File: src/rtl/chan_sched.sv
// chan_sched: burst scheduler/arbiter for the FPGALink host-read channel (fx2Clk_in domain).
// Optional feature macro CHAN_SCHED_AUTOREARM_EN: continuous round-robin bursts across all sources.
module chan_sched #(
    parameter int NSRC  = 3,
    parameter int LEN_W = 16
) (
    input  logic              fx2Clk_in,
    input  logic              reset_in,
    input  logic [6:0]        chanAddr_in,
    input  logic [7:0]        chanData_in,
    input  logic              chanWrite_in,
    output logic              chanGotRoom_out,
    input  logic              chanRead_in,
    output logic [7:0]        chanData_out,
    output logic              chanGotData_out,
    input  logic [NSRC*8-1:0] srcData_in,
    input  logic [NSRC-1:0]   srcEmpty_in,
    output logic [NSRC-1:0]   srcRead_out,
    output logic              busy_out
);
    localparam logic [6:0] A_LEN_LO = 7'h40;
    localparam logic [6:0] A_LEN_HI = 7'h41;
    localparam logic [6:0] A_CMD    = 7'h42;
    localparam logic [6:0] A_STATUS = 7'h43;

    typedef enum logic [1:0] {IDLE, STREAM, DONE} state_t;

    state_t           state, state_nxt;
    logic [LEN_W-1:0] len, cnt, cnt_nxt;
    logic [1:0]       active, active_nxt;
    logic             err, err_nxt, done, done_nxt;

    logic       wr_len_lo, wr_len_hi, cmd_start, cmd_abort, start_ok, rd_stat;
    logic [1:0] cmd_src, active_inc;
    logic [7:0] sel_data;
    logic       sel_empty, on_active, rd_fire;

    assign chanGotRoom_out = 1'b1;
    assign busy_out        = (state == STREAM);

    assign wr_len_lo = chanWrite_in && (chanAddr_in == A_LEN_LO);
    assign wr_len_hi = chanWrite_in && (chanAddr_in == A_LEN_HI);
    assign cmd_start = chanWrite_in && (chanAddr_in == A_CMD) && chanData_in[7] && !chanData_in[6];
    assign cmd_abort = chanWrite_in && (chanAddr_in == A_CMD) && chanData_in[6];
    assign cmd_src   = chanData_in[1:0];
    assign start_ok  = (int'({30'd0, cmd_src}) < NSRC) && (len != '0);
    assign rd_stat   = chanRead_in && (chanAddr_in == A_STATUS);

    // active can hold an out-of-range source after a rejected start, so the mux defaults to empty
    always_comb begin
        sel_data  = 8'h00;
        sel_empty = 1'b1;
        for (int i = 0; i < NSRC; i++) begin
            if (active == 2'(i)) begin
                sel_data  = srcData_in[i*8 +: 8];
                sel_empty = srcEmpty_in[i];
            end
        end
    end

    assign on_active  = (state == STREAM) && (chanAddr_in == {5'd0, active});
    assign rd_fire    = on_active && chanRead_in && !sel_empty;
    assign active_inc = (active == 2'(NSRC-1)) ? 2'd0 : active + 2'd1;

    for (genvar g = 0; g < NSRC; g++) begin : g_rd
        assign srcRead_out[g] = rd_fire && (active == 2'(g));
    end

    always_comb begin
        chanData_out    = 8'h00;
        chanGotData_out = 1'b0;
        if (chanAddr_in == A_STATUS) begin
            chanGotData_out = 1'b1;
            chanData_out    = {busy_out, done, err, 3'b000, active};
        end else if (on_active) begin
            chanGotData_out = !sel_empty;
            chanData_out    = sel_data;
        end
    end

    always_comb begin
        state_nxt  = state;
        cnt_nxt    = cnt;
        active_nxt = active;
        err_nxt    = err;
        done_nxt   = done;
        if (rd_stat) begin
            err_nxt  = 1'b0;
            done_nxt = 1'b0;
            if (state == DONE) state_nxt = IDLE;
        end
        case (state)
            IDLE, DONE: begin
                if (cmd_start) begin
                    // the requested source is latched even when rejected so STATUS shows it
                    active_nxt = cmd_src;
                    if (start_ok) begin
                        state_nxt = STREAM;
                        cnt_nxt   = len;
                        done_nxt  = 1'b0;
                    end else begin
                        err_nxt = 1'b1;
                    end
                end
            end
            STREAM: begin
                if (cmd_start) err_nxt = 1'b1;
                if (rd_fire) begin
                    cnt_nxt = cnt - LEN_W'(1);
                    if (cnt == LEN_W'(1)) begin
                        done_nxt = 1'b1;
`ifdef CHAN_SCHED_AUTOREARM_EN
                        cnt_nxt    = len;
                        active_nxt = active_inc;
`else
                        state_nxt  = DONE;
`endif
                    end
                end
            end
            default: state_nxt = IDLE;
        endcase
        if (cmd_abort) begin
            state_nxt = IDLE;
            cnt_nxt   = '0;
        end
    end

    always_ff @(posedge fx2Clk_in or posedge reset_in) begin
        if (reset_in) begin
            state  <= IDLE;
            cnt    <= '0;
            active <= 2'd0;
            err    <= 1'b0;
            done   <= 1'b0;
        end else begin
            state  <= state_nxt;
            cnt    <= cnt_nxt;
            active <= active_nxt;
            err    <= err_nxt;
            done   <= done_nxt;
        end
    end

    always_ff @(posedge fx2Clk_in or posedge reset_in) begin
        if (reset_in)       len <= '0;
        else if (wr_len_lo) len[7:0] <= chanData_in;
        else if (wr_len_hi) len[LEN_W-1:8] <= chanData_in[LEN_W-9:0];
    end

endmodule

File: config.mk
export PLATFORM = ihp-sg13g2
export DESIGN_NAME = chan_sched
export DESIGN_NICKNAME = d
export VERILOG_FILES = /design/src/rtl/chan_sched.sv
export SDC_FILE = /design/constraint.sdc
export NUM_CORES = 1
export LEC_CHECK = 0
export BUFFER_PORTS_ARGS = -buffer_cell sg13g2_buf_2
export CORE_MARGIN = 20
export CORE_UTILIZATION = 55
export CTS_CLUSTER_SIZE = 8
export DETAILED_ROUTE_END_ITERATION = 6
export MAX_ROUTING_LAYER = Metal4
export PLACE_DENSITY = 0.92
export SLEW_MARGIN = 20
export SYNTH_ARGS = -nofsm -noshare
export SYNTH_HDL_FRONTEND = slang
export SYNTH_SLANG_ARGS = --single-unit
File: constraint.sdc
create_clock -name fx2Clk_in -period 3.3 [get_ports fx2Clk_in]
set_clock_uncertainty 0.05 [all_clocks]
set_input_delay 0.33 -clock fx2Clk_in [delete_from_list [all_inputs] [get_ports fx2Clk_in]]
set_output_delay 0.33 -clock fx2Clk_in [all_outputs]
set_load 0.02 [all_outputs]
File: ihp-sg13g2_excerpts/config.mk
# From ihp-sg13g2/config.mk (excerpt)
# The design's config.mk overrides what is set with ?=.
export DONT_USE_CELLS += \
sg13g2_lgcp_1 \
sg13g2_sighold \
sg13g2_slgcp_1 \
sg13g2_dfrbp_2
export IO_PLACER_V ?= Metal2
export IO_PLACER_H ?= Metal3
export MIN_ROUTING_LAYER    ?= Metal2
export MAX_ROUTING_LAYER    ?= Metal5
File: ihp-sg13g2_excerpts/tech.lef
# From ihp-sg13g2/lef/sg13g2_tech.lef (excerpt)
LAYER Metal1
  TYPE ROUTING ;
  DIRECTION HORIZONTAL ;
  PITCH 0.42 ;
  WIDTH 0.16 ;
END Metal1
LAYER Metal2
  TYPE ROUTING ;
  DIRECTION VERTICAL ;
  PITCH 0.48 ;
  WIDTH 0.20 ;
END Metal2
LAYER Metal3
  TYPE ROUTING ;
  DIRECTION HORIZONTAL ;
  PITCH 0.42 ;
  WIDTH 0.20 ;
END Metal3
LAYER Metal4
  TYPE ROUTING ;
  DIRECTION VERTICAL ;
  PITCH 0.48 ;
  WIDTH 0.20 ;
END Metal4
LAYER Metal5
  TYPE ROUTING ;
  DIRECTION HORIZONTAL ;
  PITCH 0.42 ;
  WIDTH 0.20 ;
END Metal5
# From ihp-sg13g2/lef/sg13g2_stdcell.lef (excerpt)
SITE CoreSite
  CLASS CORE ;
  SIZE 0.48 BY 3.78 ;
END CoreSite
File: ihp-sg13g2_excerpts/setRC.tcl
# From ihp-sg13g2/setRC.tcl (excerpt)
# kohm/um and pF/um, for estimates until the routed wires are extracted.
set_layer_rc -layer Metal2 -resistance 2.53519E-03 -capacitance 1.69121E-04
set_layer_rc -layer Metal3 -resistance 1.54329E-03 -capacitance 1.82832E-04
set_layer_rc -layer Metal4 -resistance 6.31424E-04 -capacitance 1.66454E-04
set_layer_rc -layer Metal5 -resistance 6.84051E-04 -capacitance 8.57431E-05
set_wire_rc -signal -resistance 2.07259E-03 -capacitance 1.73072E-04
set_wire_rc -clock -resistance 2.48603E-03 -capacitance 1.44812E-04
File: ihp-sg13g2_excerpts/cells.lib
/* Parts of the Liberty data used for synthesis and timing (excerpt, values as in the source).
   Cells: for some kinds of gate, the type with the most instances after synthesis (run 1). Some
   cells of the worst setup path after layout (run 1) are included. Delay tables are given for some
   arcs of that path, cut to the rows and columns near its slews and loads. Further tables are
   examples, with their first few index points only. Other cells, attributes and tables are omitted.
   */
/* ihp-sg13g2/lib/sg13g2_stdcell_typ_1p20V_25C.lib */
library (sg13g2_stdcell_typ_1p20V_25C) {
  delay_model : table_lookup;
  capacitive_load_unit (1,pf);
  leakage_power_unit : "1pW";
  time_unit : "1ns";
  voltage_unit : "1V";
  input_threshold_pct_fall : 50;
  input_threshold_pct_rise : 50;
  nom_temperature : 25;
  nom_voltage : 1.2;
  output_threshold_pct_fall : 50;
  output_threshold_pct_rise : 50;
  slew_lower_threshold_pct_fall : 20;
  slew_lower_threshold_pct_rise : 20;
  slew_upper_threshold_pct_fall : 80;
  slew_upper_threshold_pct_rise : 80;
  operating_conditions (sg13g2_stdcell_typ_1p20V_25C) {
    process : 1;
    temperature : 25;
    voltage : 1.2;
  }
  power_lut_template (POWER_7x7ds1) {
    variable_1 : input_transition_time;
    variable_2 : total_output_net_capacitance;
  }
  lu_table_template (TIMING_DELAY_7x7ds1) {
    variable_1 : input_net_transition;
    variable_2 : total_output_net_capacitance;
  }
  power_lut_template (passive_POWER_7x1ds1) {
    variable_1 : input_transition_time;
  }
  cell (sg13g2_a21oi_1) {
    area : 9.072;
    pin (Y) {
      direction : "output";
      function : "!((A1*A2)+B1)";
      max_capacitance : 0.3;
      timing () {
        related_pin : "A1";
        timing_sense : negative_unate;
        timing_type : combinational;
        cell_fall (TIMING_DELAY_7x7ds1) {
          index_1 ("0.0186, 0.0966");
          index_2 ("0.001, 0.0234");
          values ( \
            "0.0394872, 0.134277", \
            "0.0686326, 0.176287" \
          );
        }
      }
    }
    pin (A1) {
      direction : "input";
      capacitance : 0.00301392;
    }
    pin (A2) {
      direction : "input";
      capacitance : 0.00304949;
    }
    pin (B1) {
      direction : "input";
      capacitance : 0.00287829;
    }
  }
  cell (sg13g2_buf_1) {
    area : 7.2576;
    pin (X) {
      direction : "output";
      function : "A";
      max_capacitance : 0.3;
      timing () {
        related_pin : "A";
        timing_sense : positive_unate;
        timing_type : combinational;
        cell_fall (TIMING_DELAY_7x7ds1) {
          index_1 ("0.0186, 0.0966");
          index_2 ("0.0234, 0.039, 0.0648");
          values ( \
            "0.107891, 0.142774, 0.200168", \
            "0.142136, 0.177085, 0.234525" \
          );
        }
      }
    }
    pin (A) {
      direction : "input";
      capacitance : 0.00226339;
    }
  }
  cell (sg13g2_dfrbpq_1) {
    area : 48.9888;
    cell_leakage_power : 510.516;
    pin (Q) {
      direction : "output";
      function : "IQ";
      max_capacitance : 0.3;
      timing () {
        related_pin : "CLK";
        timing_sense : non_unate;
        timing_type : rising_edge;
        cell_rise (TIMING_DELAY_7x7ds1) {
          index_1 ("0.0186, 0.0966");
          index_2 ("0.0234, 0.039, 0.0648");
          values ( \
            "0.221556, 0.264872, 0.336742", \
            "0.259702, 0.303134, 0.374646" \
          );
        }
      }
    }
    pin (CLK) {
      direction : "input";
      capacitance : 0.00276968;
      internal_power () {
        rise_power (passive_POWER_7x1ds1) {
          index_1 ("0.0186, 0.0966, 0.174");
          values ( \
            "0.0110468, 0.0106605, 0.0106869" \
          );
        }
      }
    }
    pin (D) {
      direction : "input";
      capacitance : 0.00141962;
    }
    pin (RESET_B) {
      direction : "input";
      capacitance : 0.00508666;
    }
    ff (IQ,IQN) {
      clear : "RESET_B'";
      clocked_on : "CLK";
      next_state : "D";
    }
  }
  cell (sg13g2_inv_4) {
    area : 10.8864;
    pin (Y) {
      direction : "output";
      function : "!(A)";
      max_capacitance : 1.2;
      timing () {
        related_pin : "A";
        timing_sense : negative_unate;
        timing_type : combinational;
        cell_rise (TIMING_DELAY_7x7ds1) {
          index_1 ("0.0966, 0.174, 0.3294");
          index_2 ("0.001, 0.0936, 0.156");
          values ( \
            "0.031066, 0.126824, 0.17191", \
            "0.0379709, 0.16034, 0.210845", \
            "0.0459545, 0.212193, 0.275806" \
          );
        }
      }
    }
    pin (A) {
      direction : "input";
      capacitance : 0.0112211;
    }
  }
  cell (sg13g2_mux2_1) {
    area : 18.144;
    cell_leakage_power : 246.339;
    pin (X) {
      direction : "output";
      function : "(!S*A0)+(S*A1)";
      max_capacitance : 0.3;
      internal_power () {
        related_pin : "S";
        rise_power (POWER_7x7ds1) {
          index_1 ("0.0186, 0.0966, 0.174");
          index_2 ("0.001, 0.0234");
          values ( \
            "0.00907677, 0.00945737", \
            "0.00898543, 0.00934673", \
            "0.00895423, 0.00924473" \
          );
        }
      }
    }
    pin (A0) {
      direction : "input";
      capacitance : 0.00278055;
    }
    pin (A1) {
      direction : "input";
      capacitance : 0.00288461;
    }
    pin (S) {
      direction : "input";
      capacitance : 0.00505031;
    }
  }
  cell (sg13g2_nand2b_1) {
    area : 9.072;
    pin (Y) {
      direction : "output";
      function : "!(!A_N*B)";
      max_capacitance : 0.3;
      timing () {
        related_pin : "B";
        timing_sense : negative_unate;
        timing_type : combinational;
        cell_fall (TIMING_DELAY_7x7ds1) {
          index_1 ("0.0966, 0.174, 0.3294");
          index_2 ("0.0234, 0.039");
          values ( \
            "0.167966, 0.232847", \
            "0.198831, 0.266945", \
            "0.24977, 0.326231" \
          );
        }
      }
    }
    pin (A_N) {
      direction : "input";
      capacitance : 0.00224218;
    }
    pin (B) {
      direction : "input";
      capacitance : 0.00302537;
    }
  }
  cell (sg13g2_nor2_1) {
    area : 7.2576;
    cell_leakage_power : 82.9235;
    pin (Y) {
      direction : "output";
      function : "!(A+B)";
      max_capacitance : 0.3;
    }
    pin (A) {
      direction : "input";
      capacitance : 0.00304068;
    }
    pin (B) {
      direction : "input";
      capacitance : 0.00291906;
    }
  }
  cell (sg13g2_nor2b_2) {
    area : 12.7008;
    pin (Y) {
      direction : "output";
      function : "!(A+!B_N)";
      max_capacitance : 0.6;
      timing () {
        related_pin : "B_N";
        timing_sense : positive_unate;
        timing_type : combinational;
        cell_fall (TIMING_DELAY_7x7ds1) {
          index_1 ("0.0966, 0.174, 0.3294");
          index_2 ("0.001, 0.0468");
          values ( \
            "0.10684, 0.167617", \
            "0.131482, 0.193655", \
            "0.167015, 0.232196" \
          );
        }
      }
    }
    pin (A) {
      direction : "input";
      capacitance : 0.00567165;
    }
    pin (B_N) {
      direction : "input";
      capacitance : 0.00268047;
    }
  }
  cell (sg13g2_o21ai_1) {
    area : 9.072;
    cell_leakage_power : 126.64;
    pin (Y) {
      direction : "output";
      function : "!((A1+A2)*B1)";
      max_capacitance : 0.3;
      timing () {
        related_pin : "A1";
        timing_sense : negative_unate;
        timing_type : combinational;
        cell_rise (TIMING_DELAY_7x7ds1) {
          index_1 ("0.0186, 0.0966");
          index_2 ("0.001, 0.0234");
          values ( \
            "0.0668415, 0.223627", \
            "0.0953483, 0.256032" \
          );
        }
      }
    }
    pin (A1) {
      direction : "input";
      capacitance : 0.00337155;
    }
    pin (A2) {
      direction : "input";
      capacitance : 0.0033406;
    }
    pin (B1) {
      direction : "input";
      capacitance : 0.00320963;
    }
  }
}
# After elaboration in Yosys (flattened, before gate mapping)
# Index checks and enable logic that the tools add are counted.
[word_totals] reg_bits=38
[classes] add_sub_neg=1 order_cmp=1 n_eq_ne=13 muxes=34 bitwise_logic=1 n_reduce_logical=24
[ops] operator="$mux W16" n=4
[ops] operator="$mux W8" n=5
[ops] operator="$pmux W16 S2" n=1
[ops] operator="$eq A7 B7 Y1 const B" n=4
[ops] operator="$eq A16 B1 Y1 const B" n=1
[ops] operator="$reduce_bool A16 Y1" n=1
[ops] operator="$sub A16 B1 Y16 const B" n=1
[ops] operator="$logic_and A1 B1 Y1" n=14
[ops] operator="$mux W1" n=14
[ops] operator="$mux W2" n=7
[ops] operator="$eq A7 B2 Y1" n=1
[ops] operator="$ne A3 B3 Y1 const B" n=2
[ops] operator="$eq A2 B1 Y1 const B" n=2
[ops] operator="$eq A2 B2 Y1 const B" n=2
[ops] operator="$logic_not A2 Y1" n=2
[ops] operator="$pmux W1 S2" n=2
[ops] operator="$pmux W2 S2" n=1
[ops] operator="$reduce_and A2 Y1" n=2
[ops] operator="$reduce_and A4 Y1" n=1
[ops] operator="$ne A3 B1 Y1 const B" n=1
[ops] operator="$reduce_bool A3 Y1" n=1
[ops] operator="$logic_not A1 Y1" n=2
[ops] operator="$lt A2 B2 Y1 const B" n=1
[ops] operator="$reduce_or A2 Y1" n=1
[ops] operator="$not A1 Y1" n=1

# Longest topological paths before layout
# Gate-level depths: netlist (run 1).
[logic_depth] ltp_word=9 depth_mapped=10

# Least setup slack after synthesis (run 1)
# No wires, ideal clock.
[synth_path] path_type="input port to output port" from="input port chanAddr_in[4]" to="output port srcRead_out[0]" t_arrival_ns=1.137 required_time_ns=2.920 path_slack_ns=1.783 cell_stages=5 n_path_buf=1 path_cell_list="nor4_2 nand3b_1 or4_1 buf_4 nor3_1"
[synth_between] elab_chain_cells=5
[synth_rtl] item="from (decl)" line_no="9" source="input logic [6:0] chanAddr_in,"
[synth_rtl] item="$eq A7 B2 Y1" line_no="61" source="assign on_active = (state == STREAM) && (chanAddr_in == {5'd0, active});"
[synth_rtl] item="$logic_and A1 B1 Y1" line_no="61"
[synth_rtl] item="$logic_and A1 B1 Y1 (2 in series)" line_no="62" source="assign rd_fire = on_active && chanRead_in && !sel_empty;"
[synth_rtl] item="$logic_and A1 B1 Y1" line_no="66" source="assign srcRead_out[g] = rd_fire && (active == 2'(g));"
[synth_rtl] item="to (decl)" line_no="18" source="output logic [NSRC-1:0] srcRead_out,"
# No other way between the ends.

# Worst setup path after layout (run 1)
[layout_path] from="register state[0]" to="register cnt[12]"
[layout_between] elab_chain_cells=6 word_cells_on_any_way=14 classes_between="eq/ne (5); mux (2); reduce/logical (7)"
[layout_rtl] item="from (decl)" line_no="28" source="state_t state, state_nxt;"
[layout_rtl] item="from (signal assigned)" line_no="137" source="state <= state_nxt;"
[layout_rtl] item="$eq A2 B1 Y1" line_no="61, 92"
[layout_rtl] item="$logic_and A1 B1 Y1" line_no="61"
[layout_rtl] item="$logic_and A1 B1 Y1 (2 in series)" line_no="62"
[layout_rtl] item="$ne A3 B1 Y1 (no source line)"
[layout_rtl] item="$reduce_and A4 Y1 (no source line)"
[layout_rtl] item="to (signal assigned)" line_no="138" source="cnt <= cnt_nxt;"
[layout_rtl] item="to (decl)" line_no="29" source="logic [LEN_W-1:0] len, cnt, cnt_nxt;"
# Parallel ways exist; a longest one is shown, timed or not.
# A chain may end at the register's enable or synchronous reset.

# Use of the excerpt's cells after synthesis (run 1)
[synth_cell_usage] lib_cell="dfrbpq_1" n=38 area_um2=1861.6
[synth_cell_usage] lib_cell="o21ai_1" n=28 area_um2=254.0
[synth_cell_usage] lib_cell="mux2_1" n=27 area_um2=489.9
[synth_cell_usage] lib_cell="nor2_1" n=25 area_um2=181.4
[synth_cell_usage] lib_cell="a21oi_1" n=21 area_um2=190.5
[synth_cell_usage] lib_cell="buf_1" n=10 area_um2=72.6
[synth_cell_usage] lib_cell="nand2b_1" n=6 area_um2=54.4
[synth_cell_usage] lib_cell="nor2b_2" n=1 area_um2=12.7
[synth_cell_usage] lib_cell="inv_4" n=1 area_um2=10.9
[synth_cell_usage] lib_cell="types not in the excerpt (24)" n=122 area_um2=1198.8
[synth_cell_usage] lib_cell="total" n=279 area_um2=4326.8

# Cell delays on the worst setup path of the routed design (run 1)
# Extracted parasitics: loads include the wires, and delays are computed at the effective capacitance, not at the whole load.
[layout_launch] path_type="flip-flop to flip-flop" launch_clk_at_ns=0.2235
[layout_path_arcs] lib_cell="dfrbpq_1" pins="CLK -> Q" edge_in_out="rise -> rise" wire_delay_in_ns=0.0000 in_slew_ns=0.0411 load_pF=0.0292 cell_delay_ns=0.2481 t_out_ns=0.4716
[layout_path_arcs] lib_cell="nand2b_1" pins="B -> Y" edge_in_out="rise -> fall" wire_delay_in_ns=0.0003 in_slew_ns=0.1239 load_pF=0.0376 cell_delay_ns=0.2385 t_out_ns=0.7104
[layout_path_arcs] lib_cell="inv_4" pins="A -> Y" edge_in_out="fall -> rise" wire_delay_in_ns=0.0003 in_slew_ns=0.2255 load_pF=0.0088 cell_delay_ns=0.0522 t_out_ns=0.7629
[layout_path_arcs] lib_cell="nand3b_1" pins="C -> Y" edge_in_out="rise -> fall" wire_delay_in_ns=0.0001 in_slew_ns=0.0463 load_pF=0.0067 cell_delay_ns=0.1042 t_out_ns=0.8672
[layout_path_arcs] lib_cell="or4_1" pins="C -> X" edge_in_out="fall -> fall" wire_delay_in_ns=0.0000 in_slew_ns=0.0955 load_pF=0.0350 cell_delay_ns=0.3094 t_out_ns=1.1766
[layout_path_arcs] lib_cell="nor2b_2" pins="B_N -> Y" edge_in_out="fall -> fall" wire_delay_in_ns=0.0004 in_slew_ns=0.1378 load_pF=0.0168 cell_delay_ns=0.1411 t_out_ns=1.3181
[layout_path_arcs] lib_cell="buf_1" pins="A -> X" edge_in_out="fall -> fall" wire_delay_in_ns=0.0001 in_slew_ns=0.0527 load_pF=0.0281 cell_delay_ns=0.1330 t_out_ns=1.4513
[layout_path_arcs] lib_cell="buf_1" pins="A -> X" edge_in_out="fall -> fall" wire_delay_in_ns=0.0006 in_slew_ns=0.0930 load_pF=0.0265 cell_delay_ns=0.1472 t_out_ns=1.5991
[layout_path_arcs] lib_cell="buf_1" pins="A -> X" edge_in_out="fall -> fall" wire_delay_in_ns=0.0003 in_slew_ns=0.0882 load_pF=0.0245 cell_delay_ns=0.1407 t_out_ns=1.7401
[layout_path_arcs] lib_cell="o21ai_1" pins="A1 -> Y" edge_in_out="fall -> rise" wire_delay_in_ns=0.0004 in_slew_ns=0.0824 load_pF=0.0053 cell_delay_ns=0.1205 t_out_ns=1.8610
[layout_path_arcs] lib_cell="a21oi_1" pins="A1 -> Y" edge_in_out="rise -> fall" wire_delay_in_ns=0.0000 in_slew_ns=0.0917 load_pF=0.0044 cell_delay_ns=0.0828 t_out_ns=1.9438
[layout_capture] t_arrival_ns=1.9439 required_time_ns=3.3480 path_slack_ns=1.4042

==> results.toml, run 1 <==
[logic_synthesis]
synth_cells = 279
synth_area_mm2 = 0.00433
synth.most_common_cell = "dfrbpq_1"
syn-mean-instance-area_um2 = 15.5
synthFlopType = "dfrbpq_1"
synth_area_leaders = "dfrbpq_1, mux2_1, o21ai_1, a21oi_1, nor2_1"
syn-num-nets = 325
synth_top_area_share_pct = 43.0
yosys_warnings = 1
seq_area_frac_synth_pct = 43.0
synth_top_area_cell = "dfrbpq_1"
ys_seq_elements = 38
yosys-top-cells-count = "dfrbpq_1, o21ai_1, mux2_1"
yosysUniqueCellTypes = 33

[sta]
drv_fanout = 0
worst_pin_slew_ns = 0.404
fin_crit_sh_pct = 57.4
finalSetupTns_ns = 0
max_freq_mhz = 527
hold_viol_final = 0
timing.final.crit_period_ns = 1.90
setup_viol = 0
drv_slew = 0
slew_headroom_pct = 83.9
rsz0062_at_grt = "false"
holdWs_ns = 0.241
fin_ws_ns = 1.40

[layout]
finish.instance_area_mm2 = 0.00498
synthToLayoutAreaGrowth_pct = 15.2
antenna_cells = 0
fill_cells = 343
nets = 399
drive_gt1_share_pct = 20.7

[pwr]
combPwrFrac_pct = 8.4
p_leak_nw = 179
p_sw_share_pct = 16.7
irDropWorstVdd_mv = 1.30
p_clk_share_pct = 22.0
power_density_mw_per_mm2 = 187
p_switching_w = 0.000155
power.internal_w = 0.000774
seqPwrFrac_pct = 69.5

[place]
dpl_cell_area_mm2 = 0.00484
gp_congestion = 0.672
dp_slack_ns = 1.35
io_buffers = 58
hpwl_mm = 7.43

[setup_path]
reg2reg_depth = 10
worst_setup_path_start_kind = "register"
path_cells = "nand2b_1 -> inv_4 -> nand3b_1 -> or4_1 -> nor2b_2 -> buf_1 -> buf_1 -> buf_1 -> o21ai_1 -> a21oi_1"
cp_slowest_cell = "or4_1"
crit_fanout = 7
end_kind = "register"
arrival_ns = 1.94
timing.rr.end = "cnt[12]"
r2r-start = "state[0]"
critPathRequiredTime_ns = 3.35
cpMostUsedCell = "buf_1"
cpPeakStageDelay_ns = 0.31
ff2ff_setup_slack_ns = 1.40
worstSetupPathType = "register to register"

[clock_network]
clock_latency_ns = 0.23
ctsHtreeMaxLevel = 3
cts_hold_buf = 0
cts_buffers = 9
cts_setup_buffers = 0
clk_pin_slew_ns = 0.04
ctsResizeCount = 0
cts_tree = "built"
cts_root_buffer = "buf_4"
cts.sinks = 38
clock_path_buffers = 2

[drt]
wl_per_cell_um = 25.9
drt-initial-drc-count = 126
wirelength_mm = 9.13
ant_nets = 0
drc = 0
drt-vias-per-instance = 6.34
drt_first_pass_iters = 4
route.vias.total = 2239

[floorplan]
die_x_um = 129
pin_count = 60
dieArea_mm2 = 0.0166
dieHeight_um = 129
start_util_pct = 58.9
core_mm2 = 0.00734
std_cell_rows = 22
num_tap_cells = 0

[grt]
grt_pass1_vias = 2183
grt_max_degree = 9
grt_use_total_pct = 10.9
antenna_found_initial = 0
grt_pass1_wl_mm = 14.0
grt-ovfl-total = 0

[min_path]
hold-path-cell-count = 3
min-delay-start = "chanData_in[0]"
hp-class = "primary input to register"
whs_endpoint = "active[0]"

[outcome]
status = "completed"

[flow_run]
cap_violations = 0
flip-flops by register name, summed over array words and instances, names as in the netlist:
| name | flops |
|---|---|
| active | 2 |
| cnt | 16 |
| done | 1 |
| err | 1 |
| len | 16 |
| state | 2 |
area by class of cell:
type	count	area (µm²)	share of cell area, %
clock buffers	9	131	2.62
clock inverters	2	10.9	0.218
inverters	13	76.2	1.53
multi-input cells	211	2220	44.5
flip-flops and latches	38	1860	37.3
tie cells	1	7.26	0.146
repair buffers	79	679	13.6
metal layers:
layer / vias up / part of all wire, % / GRT usage [%] / routed length (µm)
Metal5: - / 0 / - / 0
Metal4: 0 / 2.8 / 0 / 257
Metal3: 47 / 41 / 11.5 / 3730
Metal2: 1028 / 56 / 21.1 / 5140
Metal1: 1164 / - / - / -
metrics by stage:
stage / power (W) / utilization (%) / instances
CTS: 0.000932 / 67.9 / 353
global route: 0.000957 / 67.9 / 353
detailed placement: 0.000731 / 65.9 / 342
finish: 0.000930 / 67.9 / 353
floorplan: 0.000694 / - / 279
global placement: 0.000727 / 65.9 / 342
worst max-delay path by stage:
stage	from	slack, ns	end	cells after the start
finish	state[0]	1.40	cnt[12]	10
global route	state[0]	1.27	cnt[12]	10
CTS	state[0]	1.43	cnt[1]	10
detailed placement	chanAddr_in[4]	1.35	cnt[1]	10
global placement	chanAddr_in[4]	1.39	cnt[1]	10
floorplan	chanAddr_in[4]	1.78	srcRead_out[0]	5
power groups by stage:
| stage | sequential [W] | combinational, W | clock [W] |
|---|---|---|---|
| after floorplan | 0.000648 | 0.0000456 | 0 |
| after global placement | 0.000653 | 0.0000746 | 0 |
| after detailed placement | 0.000654 | 0.0000775 | 0 |
| after CTS | 0.000646 | 0.0000777 | 0.000208 |
| after global routing | 0.000648 | 0.0000854 | 0.000223 |
| final | 0.000646 | 0.0000783 | 0.000205 |
cells by family after synthesis:
family	after synthesis	synth area share, %
and+or+nand+nor	118	25.2
AOI/OAI and AO/OA	64	14.1
DFF	38	43.0
buffers and inverters	29	5.54
muxes	27	11.3
xor gates and xnor gates	2	0.671
other	1	0.168
placed cells by master, fill, tap and decap left out, drive strengths merged:
master,netlist,routed
buf,16,88
and2,7,7
nor4,9,9
and4,3,3
mux2,27,27
nand2,22,22
a22oi,14,14
nor3,12,12
dfrbpq,38,38
nand3b,2,2
or2,12,12
tiehi,1,1
or3,1,1
a21o,1,1
o21ai,28,28
xnor2,2,2
nand3,4,4
and3,1,1
nor2b,4,4
nand2b,7,7
nor2,25,25
inv,13,15
nand4,8,8
a21oi,21,21
or4,1,1
worst max-delay path: cells and delay by family (launching register included):
kind	cells	cell delay, ns
flip-flops	1	0.25
buffers and inverters	4	0.47
AO/OA/AOI/OAI	2	0.20
AND/OR/NAND/NOR	4	0.79
(Power assumes the default switching activity.)
==> run 2: changes to the inputs <==
Settings changed: CORE_UTILIZATION 55 to 50, PLACE_DENSITY 0.92 to 0.88.
Clock period 3.3 ns to 1.6 ns, I/O delays scaled along.
==> run 2 against run 1 <==
Sequential cell count did not move. Clock power rose by 100%. Highest routed layer unchanged. Largest cell class unchanged. Cell count rose by 2.0%. Via count rose by 2.5%. Largest power group unchanged. Clock-buffer cell count did not move. Sequential share of layout area fell by 0.48 points. Design area rose by 1.5%. Total power rose by 110%. Wire length rose by 4.5%. Setup slack got worse by 1.3 ns. Critical path depth fell by 3.
==> results.toml, run 2 (synthesis gave the netlist of run 1 again) <==
[grt]
antenna_found_initial = 0
grt-ovfl-total = 0
grt_use_total_pct = 10.6
grt_max_degree = 9
grt_pass1_wl_mm = 14.7
grt_pass1_vias = 2304

[setup_path]
worst_setup_path_start_kind = "register"
reg2reg_depth = 9
critPathBufInv = 3
path_cells = "nand2b_1 -> inv_4 -> nand3b_1 -> or4_1 -> buf_1 -> nor3_1 -> buf_2"
ff2ff_setup_slack_ns = 0.15
cp_slowest_cell = "dfrbpq_2"
end_kind = "output port"
crit_start = "state[0]"
timing.rr.end = "cnt[12]"
critPathRequiredTime_ns = 1.39
arrival_ns = 1.27
cp.depth = 7
cpPeakStageDelay_ns = 0.23
crit_fanout = 6
endpoint = "srcRead_out[0]"
worstSetupPathType = "register to output port"
critPathTopFamily = "simple AND/OR/NAND/NOR gates"
r2r-start = "state[0]"

[sta]
rsz0062_at_grt = "false"
finalSetupTns_ns = 0
holdWs_ns = 0.0693
drv_slew = 0
drv_fanout = 0
timing.final.crit_period_ns = 1.48
max_freq_mhz = 674
slew_headroom_pct = 88.0
hold_viol_final = 0
worst_pin_slew_ns = 0.300
setup_viol = 0
fin_crit_sh_pct = 92.8

[drt]
drc = 0
route.vias.total = 2295
dr_wl_metal4_um = 346
drt_first_pass_iters = 4
drt-initial-drc-count = 104
wirelength_mm = 9.54
wl_per_cell_um = 26.5
ant_nets = 0
drt-vias-per-instance = 6.38
wl_metal2_mm = 5.39
wl_metal3_mm = 3.80

[clock_network]
cts_buffers = 9
cts.sinks = 38
cts_root_buffer = "buf_4"
clock_latency_ns = 0.23
cts_hold_buf = 0
clk_pin_slew_ns = 0.04
clock_path_buffers = 2
ctsHtreeMaxLevel = 3
cts_tree = "built"

[layout]
synthToLayoutAreaGrowth_pct = 16.9
layout_commonest_cell = "buf_2"
multi_input_area_mm2 = 0.00223
final_cell_mix = "buf_2, dfrbpq_1, o21ai_1"
antenna_cells = 0
largest_registers = "cnt x16, len x16"
fill_cells = 415
utilization_pct = 62.8
seq_area_mm2 = 0.00187
finish.instance_area_mm2 = 0.00506
drive_gt1_share_pct = 22.2
nets = 406

[pwr]
power_density_mw_per_mm2 = 379
p_leak_nw = 215
irDropWorstVdd_mv = 5.94

[flow_run]
cap_violations = 0

[min_path]
hold-path-cell-count = 3
hp-class = "primary input to register"

[floorplan]
num_tap_cells = 0
dieHeight_um = 133
start_util_pct = 53.7
die_x_um = 133
std_cell_rows = 23
dieArea_mm2 = 0.0177
core_mm2 = 0.00805
pin_count = 60

[place]
io_buffers = 58
dpl_cell_area_mm2 = 0.00489
hpwl_mm = 7.80
gp_congestion = 0.677

[outcome]
status = "completed"
run 2: changes by cell type in the layout (fill, tap and decap cells not counted), sizes merged:
cell / change
buf: +7
run 2: layer usage:
layer   up-vias  GRT usage (%)  part of all wire (%)
Metal5        -              -                     0
Metal3       62           10.8                    40
Metal1     1182              -                     -
Metal2     1051           20.8                    56
Metal4        0          0.134                   3.6
run 2: per-stage QoR:
step | std cells | power (W) | setup WS, ns
after floorplan | 279 | 0.00143 | 0.250
after global placement | 348 | 0.00150 | 0.132
after detailed placement | 348 | 0.00151 | 0.103
after CTS | 360 | 0.00192 | 0.0810
after global routing | 360 | 0.00197 | 0.00642
final | 360 | 0.00192 | 0.116
run 2: how the worst min path moves through the flow:
stage	start	end	slack [ns]
4_1_cts	chanData_in[1]	active[1]	0.06
5_1_grt	chanData_in[2]	len[10]	0.06
3_5_place_dp	err	err	0.25
3_3_place_gp	cnt[6]	cnt[6]	0.25
6_report	chanData_in[1]	active[1]	0.07
2_1_floorplan	chanData_in[0]	active[0]	0.21
run 2: worst reg2reg max path, stage delays in order, from the launching register on:
cell	delay, ns
dfrbpq_2	0.23
nand2b_1	0.13
inv_4	0.04
nand3b_1	0.10
or4_1	0.21
buf_1	0.11
nor2b_2	0.12
buf_1	0.14
o21ai_1	0.13
a21oi_1	0.08
run 2: final cells by class:
cell class	instances	area share, %
Clock inverter	2	0.215
Sequential cell	38	36.9
Clock buffer	9	2.58
Tie cell	1	0.143
Multi-Input combinational cell	211	44.2
Timing Repair Buffer	86	14.5
Inverter	13	1.51
run 2: power by group:
part           internal [W]  switching (W)
sequential          0.00131      0.0000248
combinational     0.0000807      0.0000834
clock              0.000209       0.000210
total               0.00160       0.000318
run 2: what timing repair did:
action | 4_1_cts | 5_1_grt
hold endpoints to repair | 0 | 0
setup buffers | 1 | 0
endpoints found under the setup margin | 3 | 10
pin swaps | 1 | 0
gates resized for setup | 1 | 4
cloned | 0 | 0
==> run 3: changes to the inputs <==
==> constraint.sdc (replaced) <==
create_clock -name fx2Clk_in -period 1.6 [get_ports fx2Clk_in]
set_clock_uncertainty 0.05 [all_clocks]
set_input_delay 0.08 -clock fx2Clk_in [delete_from_list [all_inputs] [get_ports fx2Clk_in]]
set_output_delay 0.08 -clock fx2Clk_in [all_outputs]
set_load 0.02 [all_outputs]
==> run 3 against run 2 <==
Cell count increased by 0.83%. Design area increased by 0.86%. Combinational power increased by 6%. Critical path depth decreased by 1. Global-route usage decreased by 0.27 points. Utilization increased by 0.54 points. First-iteration DRC count increased by 31%. Highest routed layer unchanged. Clock-buffer cell count unchanged.
==> results.toml, run 3 (synthesis gave the netlist of run 1 again) <==
[sta]
fin_crit_sh_pct = 94.0
hold_viol_final = 0
drv_slew = 0
finalSetupTns_ns = 0
setup_viol = 0
worst_pin_slew_ns = 0.379
max_freq_mhz = 665
timing.final.crit_period_ns = 1.50
drv_fanout = 0
rsz0062_at_grt = "false"
slew_headroom_pct = 84.9

[clock_network]
clock_path_buffers = 2
cts_buffers = 9
clk_pin_slew_ns = 0.04
cts_root_buffer = "buf_4"
cts_tree = "built"
cts.sinks = 38
clock_latency_ns = 0.22
ctsHtreeMaxLevel = 3

[setup_path]
critPathRequiredTime_ns = 1.47
endpoint = "srcRead_out[1]"
worstSetupPathType = "register to output port"
timing.rr.end = "cnt[8]"
reg2reg_depth = 7
end_kind = "output port"
worst_setup_path_start_kind = "register"
r2r-start = "active[1]"
arrival_ns = 1.37
crit_start = "active[1]"
ff2ff_setup_slack_ns = 0.12
crit_fanout = 6

[place]
hpwl_mm = 7.70
gp_congestion = 0.667
io_buffers = 58
dp_cells = 347

[grt]
grt_use_total_pct = 10.3
grt_max_degree = 9
grt_pass1_vias = 2222
antenna_found_initial = 0
grt_pass1_wl_mm = 14.5
grt-ovfl-total = 0

[outcome]
status = "completed"

[drt]
wl_per_cell_um = 26.1
ant_nets = 0
drt-vias-per-instance = 6.19
route.vias.total = 2248
wirelength_mm = 9.49
drt_first_pass_iters = 4
drc = 0
drt-initial-drc-count = 136

[pwr]
irDropWorstVdd_mv = 3.52
power_density_mw_per_mm2 = 378
p_leak_nw = 218

[layout]
final_cell_mix = "buf_2, dfrbpq_1, o21ai_1"
largest_registers = "cnt x16, len x16"
synthToLayoutAreaGrowth_pct = 17.9
stdcell_count = 363
layout_commonest_cell = "buf_2"
drive_gt1_share_pct = 21.5
nets = 409
antenna_cells = 0

[floorplan]
num_tap_cells = 0
pin_count = 60
dieHeight_um = 133
dieArea_mm2 = 0.0177
die_x_um = 133
std_cell_rows = 23
core_mm2 = 0.00805
start_util_pct = 53.7

[min_path]
hp-class = "primary input to register"

[flow_run]
cap_violations = 0
-- run 3: how the worst min path moves through the flow --
stage                     slack (ns)         to            from  depth (start not counted)
after global placement          0.23    len[10]  chanData_in[2]                          2
final                          0.006  active[0]  chanData_in[0]                          3
after detailed placement        0.23    len[12]  chanData_in[4]                          2
after CTS                       0.01  active[0]  chanData_in[0]                          3
after floorplan                 0.13  active[0]  chanData_in[0]                          2
after global routing           0.002     len[0]  chanData_in[0]                          2
-- run 3: stage by stage --
step,hold WS (ns),cell area (µm²),setup WS [ns],util (%),total power (W)
4_1_cts,0.0115,5090,0.0379,63.2,0.00193
3_5_place_dp,0.230,4880,0.102,60.6,0.00151
5_1_grt,0.00186,5100,0.00666,63.3,0.00199
2_1_floorplan,0.126,4330,0.250,-,0.00143
6_report,0.00609,5100,0.0955,63.3,0.00193
3_3_place_gp,0.227,4880,0.165,60.6,0.00150
-- run 3: layout make-up --
cell class	count	area (µm²)
sequential	38	1860
clock inverter	2	10.9
clock buffer	9	131
timing repair buffer	89	795
tie	1	7.26
multi-input combinational	211	2220
fill	398	2950
inverter	13	76.2
-- run 3: repair_timing --
| item | 4_1_cts | 5_1_grt |
|---|---|---|
| hold endpoints to repair | 7 | 0 |
| hold buffers | 4 | 0 |
| resized for setup | 0 | 2 |
| endpoints found under the setup margin | 0 | 5 |
| setup buffers | 0 | 1 |
-- run 3: layer usage --
| layer | global-route usage (%) | wire length [µm] | vias to the layer above |
|---|---|---|---|
| Metal1 | - | - | 1187 |
| Metal4 | 0 | 294 | 0 |
| Metal5 | - | 0 | - |
| Metal3 | 11.2 | 3860 | 50 |
| Metal2 | 19.4 | 5340 | 1011 |
-- run 3: critical path, cell delays in order, from the launching register on --
cell,delay (ns)
dfrbpq_2,0.23
mux2_1,0.17
mux2_1,0.13
or4_1,0.28
buf_2,0.12
nor3_1,0.09
buf_2,0.14
-- run 3: power breakdown --
group	internal [W]	switching, W
registers	0.00131	0.0000253
logic	0.0000881	0.0000860
clock network	0.000210	0.000212
total	0.00161	0.000323
